Note: the PDK is modified. The flow below ran on ASAP7 with modified .lib files, in which the cells' delays, pin capacitances and power were randomly rescaled. The results are therefore not those of the original ASAP7. The other PDK files (.lef, .gds, wire RC) are unchanged.

### src/rtl/memoria_dados.sv
// Data memory: 256 x 8, single port, synchronous write and registered read.
// Define MEMDADOS_BYPASS_EN for write-first forwarding on same-address read/write.
module memoria_dados #(
    parameter int DATA_WIDTH = 8,
    parameter int ADDR_WIDTH = 8
) (
    input  logic                  Clock,
    input  logic                  Reset,
    input  logic [ADDR_WIDTH-1:0] Endereco,
    input  logic [DATA_WIDTH-1:0] DadoEscr,
    output logic [DATA_WIDTH-1:0] DadoLido,
    input  logic                  MenWrite,
    input  logic                  MenRead
);

    localparam int DEPTH = 2 ** ADDR_WIDTH;

    logic [DATA_WIDTH-1:0] mem [DEPTH];
    logic [DATA_WIDTH-1:0] rd_word;

    // Single port, so a concurrent read and write always target the same word.
    always_comb begin
        rd_word = mem[Endereco];
`ifdef MEMDADOS_BYPASS_EN
        if (MenWrite) begin
            rd_word = DadoEscr;
        end
`endif
    end

    always_ff @(posedge Clock) begin
        if (Reset) begin
            DadoLido <= '0;
            for (int i = 0; i < DEPTH; i++) begin
                mem[i] <= '0;
            end
        end else begin
            if (MenWrite) begin
                mem[Endereco] <= DadoEscr;
            end
            if (MenRead) begin
                DadoLido <= rd_word;
            end
        end
    end

endmodule

### config.mk
export PLATFORM = asap7
export DESIGN_NAME = memoria_dados
export DESIGN_NICKNAME = d
export VERILOG_FILES = /design/src/rtl/memoria_dados.sv
export SDC_FILE = /design/constraint.sdc
export NUM_CORES = 2
export LEC_CHECK = 0
export ABC_CLOCK_PERIOD_IN_PS = 270
export BC_NLDM_LIB_FILES = /design/modified/asap7sc7p5t_AO_RVT_FF_nldm_211120.lib /design/modified/asap7sc7p5t_INVBUF_RVT_FF_nldm_220122.lib /design/modified/asap7sc7p5t_OA_RVT_FF_nldm_211120.lib /design/modified/asap7sc7p5t_SIMPLE_RVT_FF_nldm_211120.lib /design/modified/asap7sc7p5t_SEQ_RVT_FF_nldm_220123.lib
export BUFFER_PORTS_ARGS = -buffer_cell BUFx4_ASAP7_75t_R
export CORE_ASPECT_RATIO = 1.5
export CORE_MARGIN = 0.75
export CORE_UTILIZATION = 30
export CORNER = BC
export DETAILED_ROUTE_END_ITERATION = 8
export PLACE_DENSITY = 0.57
export SYNTH_ARGS = -nofsm -noshare
export SYNTH_HDL_FRONTEND = slang
export SYNTH_SLANG_ARGS = --single-unit
export TNS_END_PERCENT = 5
### constraint.sdc
# times in ps, capacitances in fF
create_clock -name Clock -period 270 [get_ports Clock]
set_input_delay 27 -clock Clock [delete_from_list [all_inputs] [get_ports Clock]]
set_output_delay 27 -clock Clock [all_outputs]
set_load 2 [all_outputs]
### asap7_excerpts/config.mk
# Some lines of asap7/config.mk
# The design's config.mk overrides what is set with ?=.
export DONT_USE_CELLS          = *x1p*_ASAP7* *xp*_ASAP7*
export DONT_USE_CELLS          += SDF* ICG*
export PLACE_DENSITY ?= 0.60
export MIN_ROUTING_LAYER       ?= M2
export MIN_CLK_ROUTING_LAYER   ?= M4
export MAX_ROUTING_LAYER       ?= M7
### asap7_excerpts/tech.lef
# Some lines of asap7/lef/asap7_tech_1x_201209.lef
LAYER M1
  TYPE ROUTING ;
  DIRECTION VERTICAL ;
  PITCH 0.036 ;
  WIDTH 0.018 ;
END M1
LAYER M2
  TYPE ROUTING ;
  DIRECTION HORIZONTAL ;
  WIDTH 0.018 ;
  PITCH 0.045 0.036 ;
END M2
LAYER M3
  TYPE ROUTING ;
  DIRECTION VERTICAL ;
  PITCH 0.036 ;
  WIDTH 0.018 ;
END M3
LAYER M4
  TYPE ROUTING ;
  DIRECTION HORIZONTAL ;
  PITCH 0.048 ;
  WIDTH 0.024 ;
END M4
LAYER M5
  TYPE ROUTING ;
  DIRECTION VERTICAL ;
  PITCH 0.048 ;
  WIDTH 0.024 ;
END M5
LAYER M6
  TYPE ROUTING ;
  DIRECTION HORIZONTAL ;
  PITCH 0.064 ;
  WIDTH 0.032 ;
END M6
LAYER M7
  TYPE ROUTING ;
  DIRECTION VERTICAL ;
  PITCH 0.064 ;
  WIDTH 0.032 ;
  TYPE ROUTING ;
  DIRECTION VERTICAL ;
END M7
# Some lines of asap7/lef/asap7sc7p5t_28_R_1x_220121a.lef
SITE asap7sc7p5t
  CLASS CORE ;
  SIZE 0.054 BY 0.270 ;
END asap7sc7p5t
### asap7_excerpts/setRC.tcl
# Some lines of asap7/setRC.tcl
# kohm/um and fF/um, for estimates until the routed wires are extracted.
set_layer_rc -layer M2 -resistance 4.62311E-02 -capacitance 1.84542E-01
set_layer_rc -layer M3 -resistance 3.63251E-02 -capacitance 1.53955E-01
set_layer_rc -layer M4 -resistance 2.03083E-02 -capacitance 1.89434E-01
set_layer_rc -layer M5 -resistance 1.93005E-02 -capacitance 1.71593E-01
set_layer_rc -layer M6 -resistance 1.18619E-02 -capacitance 1.76146E-01
set_layer_rc -layer M7 -resistance 1.25311E-02 -capacitance 1.47030E-01
set_wire_rc -signal -resistance 3.23151E-02 -capacitance 1.73323E-01
set_wire_rc -clock -resistance 5.13971E-02 -capacitance 1.44549E-01
### asap7_excerpts/modified/cells.lib
/* Modified .lib (not the original ASAP7 values) */
/* An excerpt, not the whole library; the values are the modified ones that the flow read. It holds,
   for a selection of cell families, the type with the most total area after synthesis. Some cells
   of the worst setup path after synthesis are included. Delay tables are given for some arcs of
   that path, cut to the rows and columns near its slews and loads. Where several tables fit an
   arc's edges, the slowest sets its delay; tables that set no delay on this path are left out. The
   other tables are samples, cut to their first index points. All files have the units and
   conditions of the first. Other cells, attributes and tables are omitted. */
/* /design/modified/asap7sc7p5t_AO_RVT_FF_nldm_211120.lib (modified) */
library (asap7sc7p5t_AO_RVT_FF_nldm_211120) {
  delay_model : table_lookup;
  capacitive_load_unit (1,ff);
  leakage_power_unit : "1pW";
  time_unit : "1ps";
  voltage_unit : "1V";
  nom_voltage : 0.77;
  lu_table_template (delay_template_7x7_x1) {
    variable_1 : input_net_transition;
    variable_2 : total_output_net_capacitance;
  }
  cell (AO32x1_ASAP7_75t_R) {
    area : 0.11664;
    leakage_power () {
      value : 140.215;
    }
    pin (Y) {
      direction : output;
      function : "(A1 * A2 * A3) + (B1 * B2)";
      max_capacitance : 46.08;
      timing () {
        related_pin : "A1";
        timing_sense : positive_unate;
        timing_type : combinational;
        cell_rise (delay_template_7x7_x1) {
          index_1 ("5, 10");
          index_2 ("0.72, 1.44, 2.88");
          values ( \
            "16.2919, 18.892, 23.321", \
            "17.6074, 20.2017, 24.6385" \
          );
        }
      }
    }
    pin (A1) {
      direction : input;
      capacitance : 0.389153;
    }
    pin (A2) {
      direction : input;
      capacitance : 0.328816;
    }
    pin (A3) {
      direction : input;
      capacitance : 0.362214;
    }
    pin (B1) {
      direction : input;
      capacitance : 0.340136;
    }
    pin (B2) {
      direction : input;
      capacitance : 0.310162;
    }
  }
}
/* /design/modified/asap7sc7p5t_INVBUF_RVT_FF_nldm_220122.lib (modified) */
library (asap7sc7p5t_INVBUF_RVT_FF_nldm_211120) {
  lu_table_template (delay_template_7x7_x1) {
    variable_1 : input_net_transition;
    variable_2 : total_output_net_capacitance;
  }
  cell (BUFx2_ASAP7_75t_R) {
    area : 0.0729;
    leakage_power () {
      value : 154.822;
    }
    pin (Y) {
      direction : output;
      function : "A";
      max_capacitance : 92.16;
    }
    pin (A) {
      direction : input;
      capacitance : 0.490486;
    }
  }
  cell (BUFx4f_ASAP7_75t_R) {
    area : 0.11664;
    pin (Y) {
      direction : output;
      function : "A";
      max_capacitance : 184.32;
      timing () {
        related_pin : "A";
        timing_sense : positive_unate;
        timing_type : combinational;
        cell_rise (delay_template_7x7_x1) {
          index_1 ("5, 10, 20");
          index_2 ("5.76, 11.52");
          values ( \
            "13.5013, 17.259", \
            "14.8773, 18.6627", \
            "17.3098, 21.0785" \
          );
        }
      }
    }
    pin (A) {
      direction : input;
      capacitance : 0.926457;
    }
  }
  cell (INVx1_ASAP7_75t_R) {
    area : 0.04374;
    leakage_power () {
      value : 72.0818;
    }
    pin (Y) {
      direction : output;
      function : "!A";
      max_capacitance : 46.08;
      timing () {
        related_pin : "A";
        timing_sense : negative_unate;
        timing_type : combinational;
        cell_rise (delay_template_7x7_x1) {
          index_1 ("5, 10");
          index_2 ("0.72, 1.44, 2.88");
          values ( \
            "4.32437, 5.96865, 9.18842", \
            "5.55498, 7.36882, 10.5741" \
          );
        }
      }
    }
    pin (A) {
      direction : input;
      capacitance : 0.581159;
    }
  }
}
/* /design/modified/asap7sc7p5t_OA_RVT_FF_nldm_211120.lib (modified) */
library (asap7sc7p5t_OA_RVT_FF_nldm_211120) {
  lu_table_template (delay_template_7x7_x1) {
    variable_1 : input_net_transition;
    variable_2 : total_output_net_capacitance;
  }
  power_lut_template (power_template_7x7_x1) {
    variable_1 : input_transition_time;
    variable_2 : total_output_net_capacitance;
  }
  cell (OA21x2_ASAP7_75t_R) {
    area : 0.10206;
    leakage_power () {
      value : 281.775;
    }
    pin (Y) {
      direction : output;
      function : "(A1 * B) + (A2 * B)";
      max_capacitance : 92.16;
      internal_power () {
        related_pin : "B";
        when : "(!A1 * A2)";
        rise_power (power_template_7x7_x1) {
          index_1 ("5, 10, 20");
          index_2 ("1.44, 2.88, 5.76");
          values ( \
            "0.26532, 0.277598, 0.291281", \
            "0.25811, 0.269574, 0.283984", \
            "0.252299, 0.260502, 0.265555" \
          );
        }
      }
    }
    pin (A1) {
      direction : input;
      capacitance : 0.525603;
    }
    pin (A2) {
      direction : input;
      capacitance : 0.551216;
    }
    pin (B) {
      direction : input;
      capacitance : 0.540873;
    }
  }
  cell (OAI21x1_ASAP7_75t_R) {
    area : 0.11664;
    pin (Y) {
      direction : output;
      function : "(!A1 * !A2) + (!B)";
      max_capacitance : 46.08;
      timing () {
        related_pin : "B";
        timing_sense : negative_unate;
        timing_type : combinational;
        when : "(!A1 * A2)";
        cell_rise (delay_template_7x7_x1) {
          index_1 ("5, 10, 20, 40");
          index_2 ("0.72, 1.44, 2.88");
          values ( \
            "4.60561, 5.65503, 7.72449", \
            "5.88577, 7.21905, 9.4268", \
            "7.65939, 9.47288, 12.3574", \
            "10.067, 12.533, 16.4677" \
          );
        }
      }
    }
    pin (A1) {
      direction : input;
      capacitance : 1.05333;
    }
    pin (A2) {
      direction : input;
      capacitance : 0.917082;
    }
    pin (B) {
      direction : input;
      capacitance : 1.17206;
    }
  }
}
/* /design/modified/asap7sc7p5t_SIMPLE_RVT_FF_nldm_211120.lib (modified) */
library (asap7sc7p5t_SIMPLE_RVT_FF_nldm_250407) {
  lu_table_template (delay_template_7x7) {
    variable_1 : input_net_transition;
    variable_2 : total_output_net_capacitance;
  }
  power_lut_template (power_template_7x7) {
    variable_1 : input_transition_time;
    variable_2 : total_output_net_capacitance;
  }
  cell (AND2x4_ASAP7_75t_R) {
    area : 0.1458;
    pin (Y) {
      direction : output;
      function : "(A * B)";
      max_capacitance : 184.32;
      timing () {
        related_pin : "A";
        timing_sense : positive_unate;
        timing_type : combinational;
        cell_rise (delay_template_7x7) {
          index_1 ("10, 20, 40");
          index_2 ("5.76, 11.52");
          values ( \
            "17.2801, 21.5085", \
            "18.9621, 23.2209", \
            "21.3892, 25.7131" \
          );
        }
      }
    }
    pin (A) {
      direction : input;
      capacitance : 0.913915;
    }
    pin (B) {
      direction : input;
      capacitance : 0.880713;
    }
  }
  cell (AND3x1_ASAP7_75t_R) {
    area : 0.08748;
    cell_leakage_power : 87.0511;
    leakage_power () {
      value : 87.0511;
    }
    pin (Y) {
      direction : output;
      function : "(A * B * C)";
      max_capacitance : 46.08;
    }
    pin (A) {
      direction : input;
      capacitance : 0.529191;
    }
    pin (B) {
      direction : input;
      capacitance : 0.496082;
    }
    pin (C) {
      direction : input;
      capacitance : 0.522788;
    }
  }
  cell (NAND2x1_ASAP7_75t_R) {
    area : 0.08748;
    cell_leakage_power : 125.599;
    leakage_power () {
      value : 125.599;
    }
    pin (Y) {
      direction : output;
      function : "(!A) + (!B)";
      max_capacitance : 46.08;
      timing () {
        related_pin : "B";
        timing_sense : negative_unate;
        timing_type : combinational;
        cell_fall (delay_template_7x7) {
          index_1 ("10, 20");
          index_2 ("5.76, 11.52, 23.04");
          values ( \
            "21.4819, 36.2515, 65.648", \
            "25.3686, 40.1448, 69.5827" \
          );
        }
      }
      internal_power () {
        related_pin : "B";
        rise_power (power_template_7x7) {
          index_1 ("5, 10");
          index_2 ("0.72, 1.44, 2.88");
          values ( \
            "0.450646, 0.492702, 0.531182", \
            "0.411016, 0.447504, 0.489944" \
          );
        }
      }
    }
    pin (A) {
      direction : input;
      capacitance : 0.949502;
    }
    pin (B) {
      direction : input;
      capacitance : 0.950884;
    }
  }
  cell (NOR2x1_ASAP7_75t_R) {
    area : 0.08748;
    cell_leakage_power : 80.7363;
    leakage_power () {
      value : 80.7363;
    }
    pin (Y) {
      direction : output;
      function : "(!A * !B)";
      max_capacitance : 46.08;
      timing () {
        related_pin : "A";
        timing_sense : negative_unate;
        timing_type : combinational;
        cell_rise (delay_template_7x7) {
          index_1 ("5, 10, 20");
          index_2 ("0.72, 1.44");
          values ( \
            "7.07036, 9.03887", \
            "8.34035, 10.3717", \
            "9.97651, 12.3984" \
          );
        }
      }
    }
    pin (A) {
      direction : input;
      capacitance : 0.860658;
    }
    pin (B) {
      direction : input;
      capacitance : 0.87231;
    }
  }
  cell (OR3x1_ASAP7_75t_R) {
    area : 0.08748;
    cell_leakage_power : 133.236;
    leakage_power () {
      value : 133.236;
    }
    pin (Y) {
      direction : output;
      function : "(A) + (B) + (C)";
      max_capacitance : 46.08;
      timing () {
        related_pin : "A";
        timing_sense : positive_unate;
        timing_type : combinational;
        cell_rise (delay_template_7x7) {
          index_1 ("5, 10");
          index_2 ("0.72, 1.44");
          values ( \
            "9.28654, 11.2215", \
            "10.5947, 12.5321" \
          );
        }
      }
    }
    pin (A) {
      direction : input;
      capacitance : 0.509882;
    }
    pin (B) {
      direction : input;
      capacitance : 0.478286;
    }
    pin (C) {
      direction : input;
      capacitance : 0.504089;
    }
  }
}
/* /design/modified/asap7sc7p5t_SEQ_RVT_FF_nldm_220123.lib (modified) */
library (asap7sc7p5t_SEQ_RVT_FF_nldm_220123) {
  lu_table_template (delay_template_7x7) {
    variable_1 : input_net_transition;
    variable_2 : total_output_net_capacitance;
  }
  power_lut_template (passive_power_template_7x1) {
    variable_1 : input_transition_time;
  }
  cell (DFFHQNx1_ASAP7_75t_R) {
    area : 0.2916;
    leakage_power () {
      value : 336.057;
    }
    pin (QN) {
      direction : output;
      function : "IQN";
      max_capacitance : 46.08;
      timing () {
        related_pin : "CLK";
        timing_sense : non_unate;
        timing_type : rising_edge;
        cell_rise (delay_template_7x7) {
          index_1 ("5, 10, 20");
          index_2 ("0.72, 1.44, 2.88");
          values ( \
            "28.0166, 30.7815, 35.3023", \
            "29.3221, 32.054, 36.5799", \
            "31.4501, 34.2167, 38.7367" \
          );
        }
      }
    }
    pin (CLK) {
      direction : input;
      capacitance : 0.495909;
      internal_power () {
        when : "(!D * !QN)";
        fall_power (passive_power_template_7x1) {
          index_1 ("5, 10");
          values ( \
            "1.1387, 1.12951" \
          );
        }
      }
    }
    pin (D) {
      direction : input;
      capacitance : 0.590282;
    }
    ff (IQN,IQNN) {
      clocked_on : "CLK";
      next_state : "!D";
    }
  }
}
# results with the modified .lib
Word level (Yosys, flattened, before mapping)
Memories as Yosys holds them, arrays and structs flattened. A register that Yosys moved wholly into a read port is not among the register bits.
Index checks and enable logic that the tools add are counted.
{"block": "totals", "in_bits": 20, "memories": 1, "ff_bits": 0, "output_inout_bits": 8, "ram_bits": 2048}
{"name": "mem", "depth": 256, "width": 8, "rd": 1, "rd_ports_with_merged_regs": 1, "wr": 256, "line": "18", "source": "logic [DATA_WIDTH-1:0] mem [DEPTH];"}
{"block": "classes", "reduce_logical": 1, "muxes": 8}
{"operator": "2-to-1 mux 8 bit", "n": 2}
{"operator": "OR reduction 8 bit", "n": 1}
{"operator": "2-to-1 mux 1 bit", "n": 6}

Depth between registers and ports, before layout
{"block": "logic_depth", "word_depth": 5, "mapped_depth": 13}

Worst setup path before layout
No wires, ideal clock.
{"block": "synth_path", "path_type": "input -> register", "from": "in Endereco[1]", "to": "mem mem[167][5]", "n_path_buf": 6, "arrival_ps": 232.0, "path_stages": 11, "required_time_ps": 257.5, "path_slack_ps": 25.5, "setup_ps": 12.5, "path_cell_list": "BUFx6f -> BUFx12f -> BUFx6f -> BUFx3 -> AND4x1 -> AND2x4 -> BUFx4f -> NAND2x1 -> BUFx3 -> OAI21x1 -> OA21x2"}
{"item": "from (decl)", "line": "9", "source": "input logic [ADDR_WIDTH-1:0] Endereco,"}
{"item": "to (decl)", "line": "18"}

The excerpt's cells in the synthesized netlist
{"lib_cell": "DFFHQNx1", "n": 2056, "area_um2": 599.530}
{"lib_cell": "OA21x2", "n": 2097, "area_um2": 214.020}
{"lib_cell": "OAI21x1", "n": 1200, "area_um2": 139.968}
{"lib_cell": "NAND2x1", "n": 1243, "area_um2": 108.738}
{"lib_cell": "AO32x1", "n": 849, "area_um2": 99.027}
{"lib_cell": "BUFx2", "n": 1240, "area_um2": 90.396}
{"lib_cell": "INVx1", "n": 1033, "area_um2": 45.183}
{"lib_cell": "OR3x1", "n": 256, "area_um2": 22.395}
{"lib_cell": "AND3x1", "n": 97, "area_um2": 8.486}
{"lib_cell": "NOR2x1", "n": 44, "area_um2": 3.849}
{"lib_cell": "BUFx4f", "n": 17, "area_um2": 1.983}
{"lib_cell": "AND2x4", "n": 3, "area_um2": 0.437}
{"lib_cell": "types not in the excerpt (15)", "n": 1480, "area_um2": 169.332}
{"lib_cell": "total", "n": 11615, "area_um2": 1503.344}

Slew, load and delay along the worst setup path after synthesis
No wires, ideal clock.
{"block": "synth_path_start", "path_type": "input -> register", "input_arrival_ps": 27.0}
{"lib_cell": "BUFx6f", "arc": "A -> Y", "edges": "rise -> rise", "input_transition_ps": 0.0, "output_load_fF": 5.66, "arc_delay_ps": 10.3}
{"lib_cell": "BUFx12f", "arc": "A -> Y", "edges": "rise -> rise", "input_transition_ps": 8.3, "output_load_fF": 8.88, "arc_delay_ps": 12.7}
{"lib_cell": "BUFx6f", "arc": "A -> Y", "edges": "rise -> rise", "input_transition_ps": 8.2, "output_load_fF": 8.41, "arc_delay_ps": 14.0}
{"lib_cell": "BUFx3", "arc": "A -> Y", "edges": "rise -> rise", "input_transition_ps": 10.8, "output_load_fF": 6.56, "arc_delay_ps": 17.1}
{"lib_cell": "AND4x1", "arc": "B -> Y", "edges": "rise -> rise", "input_transition_ps": 15.0, "output_load_fF": 4.53, "arc_delay_ps": 34.1}
{"lib_cell": "AND2x4", "arc": "A -> Y", "edges": "rise -> rise", "input_transition_ps": 31.7, "output_load_fF": 7.57, "arc_delay_ps": 21.7}
{"lib_cell": "BUFx4f", "arc": "A -> Y", "edges": "rise -> rise", "input_transition_ps": 15.2, "output_load_fF": 8.91, "arc_delay_ps": 18.2}
{"lib_cell": "NAND2x1", "arc": "B -> Y", "edges": "rise -> fall", "input_transition_ps": 15.2, "output_load_fF": 7.62, "arc_delay_ps": 28.3}
{"lib_cell": "BUFx3", "arc": "A -> Y", "edges": "fall -> fall", "input_transition_ps": 47.5, "output_load_fF": 6.75, "arc_delay_ps": 25.9}
{"lib_cell": "OAI21x1", "arc": "B -> Y", "edges": "fall -> rise", "input_transition_ps": 14.3, "output_load_fF": 0.54, "arc_delay_ps": 6.3}
{"lib_cell": "OA21x2", "arc": "B -> Y", "edges": "rise -> rise", "input_transition_ps": 12.3, "output_load_fF": 0.59, "arc_delay_ps": 16.4}
{"block": "synth_capture", "arrival_ps": 232.0, "required_time_ps": 257.5, "path_slack_ps": 25.5}

# results with the modified .lib
==> qor.yml <==
outcome: "complete, but fails checks"
failed_checks: "slew limit"
grt_overflow_total: 0
postCtsSetupRepairBufs: 0
place.gp.congestion: 0.5933
firstDrtPassIters: 6
first_iter_violations: 3062
max-slew-margin-rel: -0.03165
cts_tree: "built"
routedWlPerCell_um: 3.654
layout.nets: 11440
grt_max_degree: 157
route.vias.total: 113300
viasPerCell: 9.077
multi_input_area_um2: 755.9
synthCells: 11620
comb_power_share: 0.080
holdWs_ps: 21.71
netlist_area_um2: 1503
power.switching_uw: 5691
cts.sinks: 2056
startpoint: "Reset"
finalClockSkew_ps: 16.19
num-fill-cells: 22000
synthArstFlopShare: 0
p_per_area_nw_per_um2: 20680
ff2ff_path_depth: 9
yosysUniqueCellTypes: 27
cp.depth: 8
ys_seq_area_frac: 0.3988
totalWireLength_um: 45600
cts.clk_slew.worst_paths_ps: 12
grt_pass1_wl_um: 63620
internal_power_uw: 27600
post_cts_resized: 0
cp_top_family: "buffers and inverters"
dieWidth_um: 59.30
fp.dieArea_um2: 5230
cp-start-kind: "input port"
synth_ff_type: "DFFHQNx1"
cp.buffers_inverters: 6
port_buffers: 27
fp-row-count: 320
drive_gt1_frac: 0.3968
rsz0062_at_grt: "false"
cp-end-kind: "flip-flop"
hpwlAfterDp_um: 30790
setup_viol: 0
fin_ws_ps: 0.07230
final_common_cell: "OA21x2"
ctsHtreeMaxLevel: 3
finalCriticalPeriod_ps: 269.9
critPathRequiredTime_ps: 352
crit_slowest_cell: "AO32x1"
regArea_um2: 599.5
ctsHoldBuffers: 74
worstPathMaxFanout: 138
slowest_delay_ps: 60
power.leakage_uw: 2.470
io_pins: 28
netSwitchingFraction: 0.1709
syn_avg_cell_area_um2: 0.1294
ir_drop_mv: 10.49
period_share: 0.9997
worst_pin_slew_ps: 330.1
final_cell_mix: "OA21x2 (2097), DFFHQNx1 (2056), NAND2x1 (1240)"
r2r_start: "mem[143][7]"
seq_power_share: 0.541
layoutNonFillerInstCount: 12480
clock_latency_ps: 101
maxCapViolations: 0
start_util: 0.3011
timing.rr.end: "DadoLido[7]"
timing.critical_path.mode_cell: "BUFx2"
fmax_mhz: 3705
core-area_um2: 4992
r2r_setup_slack_ps: 40
drc_errors: 0
power_frac_clock: 0.380
cp.arrival_ps: 352
crit_chain: "BUFx2, BUFx2, BUFx12, BUFx2, INVx3, BUFx6f, AO32x1, OA21x2"
endpoint: "mem[20][3]"
yosys_warnings: 1
cts_max_path_buffers: 3
area_growth_pct: 7.097
syn-num-nets: 11640
grt_usage: 0.09973
dp_slack_ps: -36.14
synth-seq-cells: 2056
worstSetupPathType: "input port to flip-flop"
hp-class: "input port to flip-flop"
maxSlewViolCount: 17
ant_nets: 0
hold_viol: 0
clockRootBuffer: "BUFx24"
dp.cells: 12200
die_y_um: 88.20
grt_pass1_vias: 93990
n_antenna_cell: 0
cts_buffers: 107
[cells by family (layout without fill, tap and decap cells)]
| kind of cell | count (synthesis) | count (layout) | share of synthesized area |
|---|---|---|---|
| flip-flops | 2056 | 2056 | 0.3988 |
| AO/OA/AOI/OAI | 5388 | 5388 | 0.3984 |
| buffers and inverters | 2403 | 2305 | 0.09866 |
| AND/OR/NAND/NOR | 1768 | 1768 | 0.1041 |
[cells in the mapped netlist (10+ instances only)]
| cell type | n | area share |
|---|---|---|
| OA21x2 | 2097 | 0.14 |
| DFFHQNx1 | 2056 | 0.40 |
| NAND2x1 | 1243 | 0.072 |
| BUFx2 | 1240 | 0.060 |
| OAI21x1 | 1200 | 0.093 |
| INVx1 | 1033 | 0.030 |
| OA211x2 | 1001 | 0.078 |
| AO32x1 | 849 | 0.066 |
| OR3x1 | 256 | 0.015 |
| OA33x2 | 120 | 0.012 |
| AO21x1 | 101 | 0.0059 |
| BUFx3 | 100 | 0.0058 |
| AND3x1 | 97 | 0.0056 |
| NOR2x1 | 44 | 0.0026 |
| AND4x1 | 38 | 0.0026 |
| OR4x1 | 34 | 0.0023 |
| AND2x2 | 32 | 0.0019 |
| BUFx4f | 17 | 0.0013 |
| AO33x2 | 14 | 0.0014 |
| BUFx6f | 12 | 0.0012 |
| NAND2x2 | 10 | 0.00097 |
[layout make-up]
type | count | share of cell area
Multi-Input combinational cell | 7156 | 0.4695
Inverter | 1033 | 0.02812
Timing Repair Buffer | 1070 | 0.07437
Tap cell | 962 | 0.01742
Sequential cell | 2056 | 0.3724
Clock buffer | 141 | 0.03362
Clock inverter | 61 | 0.004591
[worst min-delay path: stages]
cell    delay [ps]
BUFx2            9
BUFx2           11
BUFx2           11
BUFx4           19
BUFx3           22
OA21x2          19
[worst min-delay path by stage]
stage,slack [ps],startpoint,cells after the start,endpoint
5_1_grt,12,Reset,6,mem[131][7]
4_1_cts,0.2,DadoEscr[6],5,mem[8][6]
6_report,22,DadoEscr[7],6,mem[32][7]
3_3_place_gp,40,mem[76][3],2,mem[76][3]
3_5_place_dp,40,mem[76][3],2,mem[76][3]
2_1_floorplan,39,mem[108][5],2,mem[108][5]
[power by group through the flow]
stage | logic, uW | registers [uW] | clock network [uW]
global placement | 2600 | 18600 | 0
global route | 2720 | 18000 | 13000
floorplan | 2000 | 18600 | 0
detailed placement | 2600 | 18600 | 0
CTS | 2640 | 18000 | 12700
finish | 2650 | 18000 | 12600
[routing by layer]
metal	wire length, um	global-route usage	share of wire
M3	25140	0.2344	0.55
M6	19	0.0001290	0.00042
M7	74	0.001393	0.0016
M2	15450	0.2096	0.34
M4	3632	0.01275	0.080
M5	1286	0.01928	0.028
[stage by stage]
stage                       util  setup TNS, ps  instance area, um2  power (uW)
after detailed placement  0.3091          -9306                1543       21190
after CTS                 0.3225              0                1610       33400
after floorplan                -              0                1503       20590
after global placement    0.3091         -10253                1543       21200
final                     0.3225              0                1610       33290
after global routing      0.3225              0                1610       33720
[state kept, by name, indices dropped and copies added, names as in the netlist]
register  cells
mem        2048
DadoLido      8
(Power assumes the default switching activity.)
